--- config.mk ---
export PLATFORM = ihp-sg13g2
export DESIGN_NAME = hyp_share_sched
export DESIGN_NICKNAME = d
export VERILOG_FILES = /design/src/rtl/hyp_share_sched.sv
export SDC_FILE = /design/constraint.sdc
export NUM_CORES = 1
export LEC_CHECK = 0
export BUFFER_PORTS_ARGS = -buffer_cell sg13g2_buf_2
export CAP_MARGIN = 10
export CORE_MARGIN = 20
export CORE_UTILIZATION = 60
export CTS_BUF_LIST = sg13g2_buf_4 sg13g2_buf_8 sg13g2_buf_16
export DETAILED_ROUTE_END_ITERATION = 7
export PLACE_DENSITY = 0.78
export SLEW_MARGIN = 20
export SYNTH_ARGS = -nofsm -noshare
export SYNTH_HDL_FRONTEND = slang
export SYNTH_SLANG_ARGS = --single-unit
--- constraint.sdc ---
create_clock -name clk -period 3.47 [get_ports clk]
set_clock_uncertainty 0.05 [all_clocks]
set_input_delay 0.694 -clock clk [delete_from_list [all_inputs] [get_ports clk]]
set_output_delay 0.694 -clock clk [all_outputs]
set_load 0.03 [all_outputs]
--- src/rtl/hyp_share_sched.sv ---
// Round-robin front end for one shared iterative hypotenuse engine.
// Each job computes floor(sqrt(x*x + y*y)) with a fixed latency of 26 enabled cycles.
module hyp_share_sched #(
    parameter int NREQ = 2
) (
    input  logic              clk,
    input  logic              rst_n,
    input  logic              ena,
    input  logic [NREQ-1:0]   req_valid,
    input  logic [8*NREQ-1:0] req_x,
    input  logic [8*NREQ-1:0] req_y,
    output logic [NREQ-1:0]   req_ready,
    output logic              rsp_valid,
    output logic [1:0]        rsp_id,
    output logic [8:0]        rsp_data,
    output logic              busy
);
    typedef enum logic [2:0] {IDLE, SQX, SQY, ROOT, DONE} state_t;

    state_t      state_q;
    logic [1:0]  last_q;
    logic [7:0]  x_q, y_q;
    logic [16:0] acc_q;
    logic [8:0]  root_q;
    logic [3:0]  cnt_q;

    logic [1:0]  win;
    logic        win_vld;
    logic [2:0]  idx;
    logic [7:0]  sel_x, sel_y;
    logic [8:0]  trial, root_d;
    logic [17:0] trial_sq;

    // Search starts one past the last grant and wraps at NREQ.
    always_comb begin
        win     = '0;
        win_vld = 1'b0;
        sel_x   = '0;
        sel_y   = '0;
        idx     = '0;
        for (int off = 1; off <= NREQ; off++) begin
            idx = {1'b0, last_q} + 3'(off);
            if (idx >= 3'(NREQ)) idx = idx - 3'(NREQ);
            for (int i = 0; i < NREQ; i++) begin
                if (!win_vld && req_valid[i] && idx == 3'(i)) begin
                    win_vld = 1'b1;
                    win     = 2'(i);
                    sel_x   = req_x[8*i +: 8];
                    sel_y   = req_y[8*i +: 8];
                end
            end
        end
    end

    always_comb begin
        for (int i = 0; i < NREQ; i++)
            req_ready[i] = (state_q == IDLE) && ena && win_vld && (win == 2'(i));
    end

    assign rsp_valid = (state_q == DONE) && ena;
    assign busy      = (state_q != IDLE);

    assign trial    = root_q | (9'd1 << cnt_q);
    assign trial_sq = 18'(trial) * 18'(trial);
    assign root_d   = (trial_sq <= {1'b0, acc_q}) ? trial : root_q;

    always_ff @(posedge clk) begin
        if (!rst_n) begin
            state_q  <= IDLE;
            last_q   <= 2'(NREQ-1);
            x_q      <= '0;
            y_q      <= '0;
            acc_q    <= '0;
            root_q   <= '0;
            cnt_q    <= '0;
            rsp_id   <= '0;
            rsp_data <= '0;
        end else if (ena) begin
            unique case (state_q)
                IDLE: if (win_vld) begin
                    x_q     <= sel_x;
                    y_q     <= sel_y;
                    acc_q   <= '0;
                    cnt_q   <= '0;
                    rsp_id  <= win;
                    last_q  <= win;
                    state_q <= SQX;
                end
                SQX: begin
                    if (x_q[cnt_q[2:0]]) acc_q <= acc_q + (17'(x_q) << cnt_q[2:0]);
                    cnt_q <= (cnt_q == 4'd7) ? 4'd0 : cnt_q + 4'd1;
                    if (cnt_q == 4'd7) state_q <= SQY;
                end
                SQY: begin
                    if (y_q[cnt_q[2:0]]) acc_q <= acc_q + (17'(y_q) << cnt_q[2:0]);
                    if (cnt_q == 4'd7) begin
                        cnt_q   <= 4'd8;
                        root_q  <= '0;
                        state_q <= ROOT;
                    end else begin
                        cnt_q <= cnt_q + 4'd1;
                    end
                end
                ROOT: begin
                    root_q <= root_d;
                    if (cnt_q == 4'd0) begin
                        rsp_data <= root_d;
                        state_q  <= DONE;
                    end else begin
                        cnt_q <= cnt_q - 4'd1;
                    end
                end
                DONE: state_q <= IDLE;
                default: state_q <= IDLE;
            endcase
        end
    end
endmodule
==> results.md <==
Critical path:
- The number of buffer and inverter instances along the worst setup path is 1.
- Measured in cells, the most critical reg-to-reg path has a length of 18.
- In this run the critical register-to-register path is launched from cnt_q[1]$_SDFFE_PN0P_.
- The category of the worst setup path capture point is a flop.
- The largest delay contributor family on the critical path is compound AO/OA/AOI/OAI gates.
- The reg-to-reg critical path endpoint is root_q[3]$_SDFFE_PN0P_.
- Walking the worst path, the cells encountered are buf_1 -> nor4_2 -> or2_1 -> a221oi_1 -> o21ai_1 -> a21o_1 -> a21o_1 -> and4_1 -> or3_1 -> nand3_1 -> a221oi_1 -> a21o_2 -> mux2_1 -> nor3_1 -> o21ai_1 -> a221oi_1 -> or3_1 -> o21ai_1.
- The largest stage delay on the critical path is 0.25 ns.
- The startpoint kind of the worst setup timing path is a flop.
- The setup slack of the most critical reg-to-reg path is 0.13 ns.
- The critical path is of the flop to flop type.
- The required arrival time at the worst endpoint is 3.59 ns.
- STA puts the critical path data arrival time at 3.46 ns.
- The critical-path cell with the highest stage delay is a221oi_1.
- In this run the worst path has a maximum fanout of 7.

Global routing:
- The number of antenna violations at the first check in global routing is 0.
- The global-route total usage across every layer is 0.119.
- The wire length of the first global-routing pass is 51.5 mm.
- The remaining global-route overflow is 0.
- The via count of the first global-routing pass is 8171.
- The largest net degree at the start of global routing is 17.

Timing:
- The final count of negative-setup-slack endpoints is 0.
- The max-fanout violation count is 1.
- The share of the clock period used by the worst path after layout is 0.963.
- The transition at the pin with the smallest max-transition slack is 0.402 ns.
- Headroom to the max-slew limit came out at 0.840.
- Setup slack closes at 0.129 ns.
- For this run, the top clock speed supported by timing is 299 MHz.
- The hold violation count in the final report is 0.
- The final-layout setup total negative slack is 0 ns.
- The number of pins with negative max-slew slack in the final report is 0.
- The smallest clock period supported by the final layout is computed as 3.34 ns.
- Setup repair after global routing could not meet its margin everywhere.

Power:
- The largest vdd supply drop is 5.13 mV.
- Of the total power, the share spent switching nets is 0.207.
- Of the total power, combinational logic draws 0.137.
- For this design the static power due to leakage is 492 nW.
- The clock share of power is 0.426.
- The internal power summed over all cells is 0.00179 W.
- Of the total power, registers draw 0.437.
- In this run the power spent charging and discharging nets is 0.000467 W.
- Summing internal, switching and leakage power gives 0.00225 W.
- The power per standard cell area is 144 nW/um^2.

Hold path:
- The path class of the lowest-slack min-delay path is flop to flop.
- The startpoint identified for the worst hold timing path is rsp_id[0]$_SDFFE_PN0P_.
- The end point of the most critical hold path is rsp_id[0]$_SDFFE_PN0P_.
- Along the worst hold path, the cell count comes to 2.

Clocking:
- The number of clock sinks seen by CTS is 60.
- The number of clock buffers added by TritonCTS is 17.
- TritonCTS built the clock tree.
- The maximum clock insertion buffer count is 2.
- The clock transition time at the flip-flop clock pins of the worst setup and hold paths is 0.03 ns.
- For the worst-skew pair, the clock arrives at the later sink with an insertion delay of 0.30 ns.
- Buffers inserted to repair hold after CTS numbered 0.
- CTS built an H-tree with a depth of 4.
- The buffer type at the clock tree root is buf_8.

Detailed routing:
- The first detailed-routing pass ran for 5 iterations.
- The total Metal4 wirelength after detailed routing is 3.29 mm.
- The vias after detailed routing is 9025.
- Dividing the detail-routed wire length by the instance count gives 25.7 um.
- For this block, the initial DRC count from the detailed router was 840.
- Summed over all nets, wire length on Metal3 after detailed routing comes to 13.5 mm.
- The remaining routing DRC violations is 0.
- After detailed routing, the number of vias per cell comes to 6.93.
- After detailed routing, the wire length on Metal2 is 16.7 mm.
- The final wirelength is 33.5 mm.
- The highest metal layer with signal wires is Metal5.
- The number of nets with antenna violations after detailed routing is 0.

Die:
- The number of rows created at floorplan is 39.
- The number of primary I/O pins is 52.
- The core box area is 22300 um^2.
- From left edge to right edge, the die measures 192 um.
- The die area is 36700 um^2.
- During tapcell insertion the tool placed 0 well taps.
- The initial utilization of the core area, before any placement, comes to 0.618.
- The die boundary height is 192 um.

Placed design:
- Timing analysis after detailed placement gives a worst setup slack of 0.0136 ns.
- The final HPWL from detailed placement is 26.2 mm.
- The final weighted congestion in routability-driven placement is 0.572.
- Input and output buffers added on the ports amount to 50.
- The number of instances in the placed design is 1236.

Cells and area:
- The count of antenna diodes in the layout is 0.
- Of the cells placed in the final design, the portion with a size suffix greater than 1 is 0.105.
- Fill cells in the final layout number 1160.
- For this run, the share of the core covered by cells in the final layout is 0.702.
- After the last flow step, the layout net total stands at 1337.
- Compared with the post-synthesis result, the final layout area differs by 13.5%.
- For this run, the number of standard cells in the final layout without fillers is 1302.

Job:
- The tool flagged a number of max-cap violations equal to 0.

Synth:
- Sorting the synthesized cells by area gives the leading types as dfrbpq_1, nand2_1, o21ai_1.
- In the post-synthesis netlist, the cell with the most instances is nand2_1.
- The mean instance size in the synthesized netlist is 12.2 um^2.
- The prevailing post-synth register cell is dfrbpq_1.
- In the synthesized netlist, the number of instances is 1129.
- The post-synthesis cell type with the largest combined area is dfrbpq_1.
- Of the synthesized area, sequential elements account for 0.213.
- The count of distinct cell types in the synthesized netlist is 40.
- The cell area that synthesis handed to floorplanning was 13800 um^2.
- The number of warning messages in the yosys log is 1.
- Ranked by instance count, the synthesized netlist is headed by nand2_1, o21ai_1, nor2_1, a21oi_1, buf_1.
- The share of the synthesized area in the top cell type is 0.213.
- The flip-flop and latch count after synthesis is 60.

Outcome:
- The run finished, with violations left.
- The final reports fail on fanout limit.
## layout make-up
class	instances	area [um^2]	area share
Inverter	32	176	0.0113
Timing Repair Buffer	205	1670	0.106
Tie cell	61	443	0.0283
Sequential cell	60	2940	0.188
Clock buffer	17	749	0.0479
Multi-Input combinational cell	923	9650	0.617
Clock inverter	4	21.8	0.00139
## cells in the final DEF (no fill, tap or decap), types with 35 or more instances in the layout
cell      synthesis  routed
nor2_1          100      99
nand2_1         133     133
o21ai_1         102     102
a21oi_1          95      92
buf_1            65     124
tiehi             1      60
a221oi_1         43      43
nor3_1           36      35
nand3_1          60      60
a22oi_1          49      49
inv_1            31      35
dfrbpq_1         60      59
buf_2            30      77
## through the flow
step	cell area, um^2	hold slack, ns
2_1_floorplan	14200	0.238
3_3_place_gp	14400	0.246
3_5_place_dp	14400	0.252
4_1_cts	15200	0.262
5_1_grt	15600	0.277
6_report	15600	0.259
## flip-flops by register name, indices dropped and copies added, names as in the netlist
name      flops
acc_q        17
root_q        9
x_q           8
state_q       3
cnt_q         4
last_q        1
rsp_id        1
y_q           8
rsp_data      9
## worst max path at each step
stage | depth (start not counted) | end | slack [ns] | from
floorplan | 23 | root_q[3]$_SDFFE_PN0P_ | 0.50 | cnt_q[0]$_SDFFE_PN0P_
global placement | 20 | root_q[3]$_SDFFE_PN0P_ | 0.14 | cnt_q[0]$_SDFFE_PN0P_
detailed placement | 20 | root_q[3]$_SDFFE_PN0P_ | 0.01 | cnt_q[0]$_SDFFE_PN0P_
CTS | 20 | root_q[3]$_SDFFE_PN0P_ | 0.03 | cnt_q[0]$_SDFFE_PN0P_
global route | 19 | root_q[3]$_SDFFE_PN0P_ | -0.1 | cnt_q[1]$_SDFFE_PN0P_
finish | 18 | root_q[3]$_SDFFE_PN0P_ | 0.13 | cnt_q[1]$_SDFFE_PN0P_
## layer usage
metal / vias up / global-route usage
Metal5: - / 0
Metal3: 571 / 0.172
Metal4: 13 / 0.00455
Metal2: 4065 / 0.318
Metal1: 4376 / -
## logic make-up (layout without fill, tap and decap cells)
kind of cell    Yosys count  in the layout  share of synthesized area
simple gates            512            512                      0.333
buf+inv                 144            258                     0.0899
mux                      35             35                     0.0621
flops                    60             60                      0.213
other cells               2             61                    0.00105
xor+xnor                 41             41                     0.0432
compound gates          335            335                      0.257
## power groups by stage
stage	combinational [W]	clock, W	sequential, W
after floorplan	0.000227	0	0.000984
after global placement	0.000286	0	0.000990
after detailed placement	0.000291	0	0.000991
after CTS	0.000293	0.000971	0.000983
after global routing	0.000337	0.00100	0.000986
final	0.000309	0.000960	0.000983
## worst register-to-register path: stages (launching register included)
cell,delay (ns)
dfrbpq_1,0.22
buf_1,0.18
nor4_2,0.19
or2_1,0.19
a221oi_1,0.14
o21ai_1,0.21
a21o_1,0.17
a21o_1,0.14
and4_1,0.21
or3_1,0.12
nand3_1,0.13
a221oi_1,0.25
a21o_2,0.18
mux2_1,0.17
nor3_1,0.12
o21ai_1,0.16
a221oi_1,0.17
or3_1,0.14
o21ai_1,0.09
## repair_timing
action | in CTS | in global routing
setup buffers | 0 | 45
endpoints found under the setup margin | 0 | 11
resized for setup | 0 | 33
hold endpoints to repair | 0 | 0
Power figures use the tool's default switching activity.
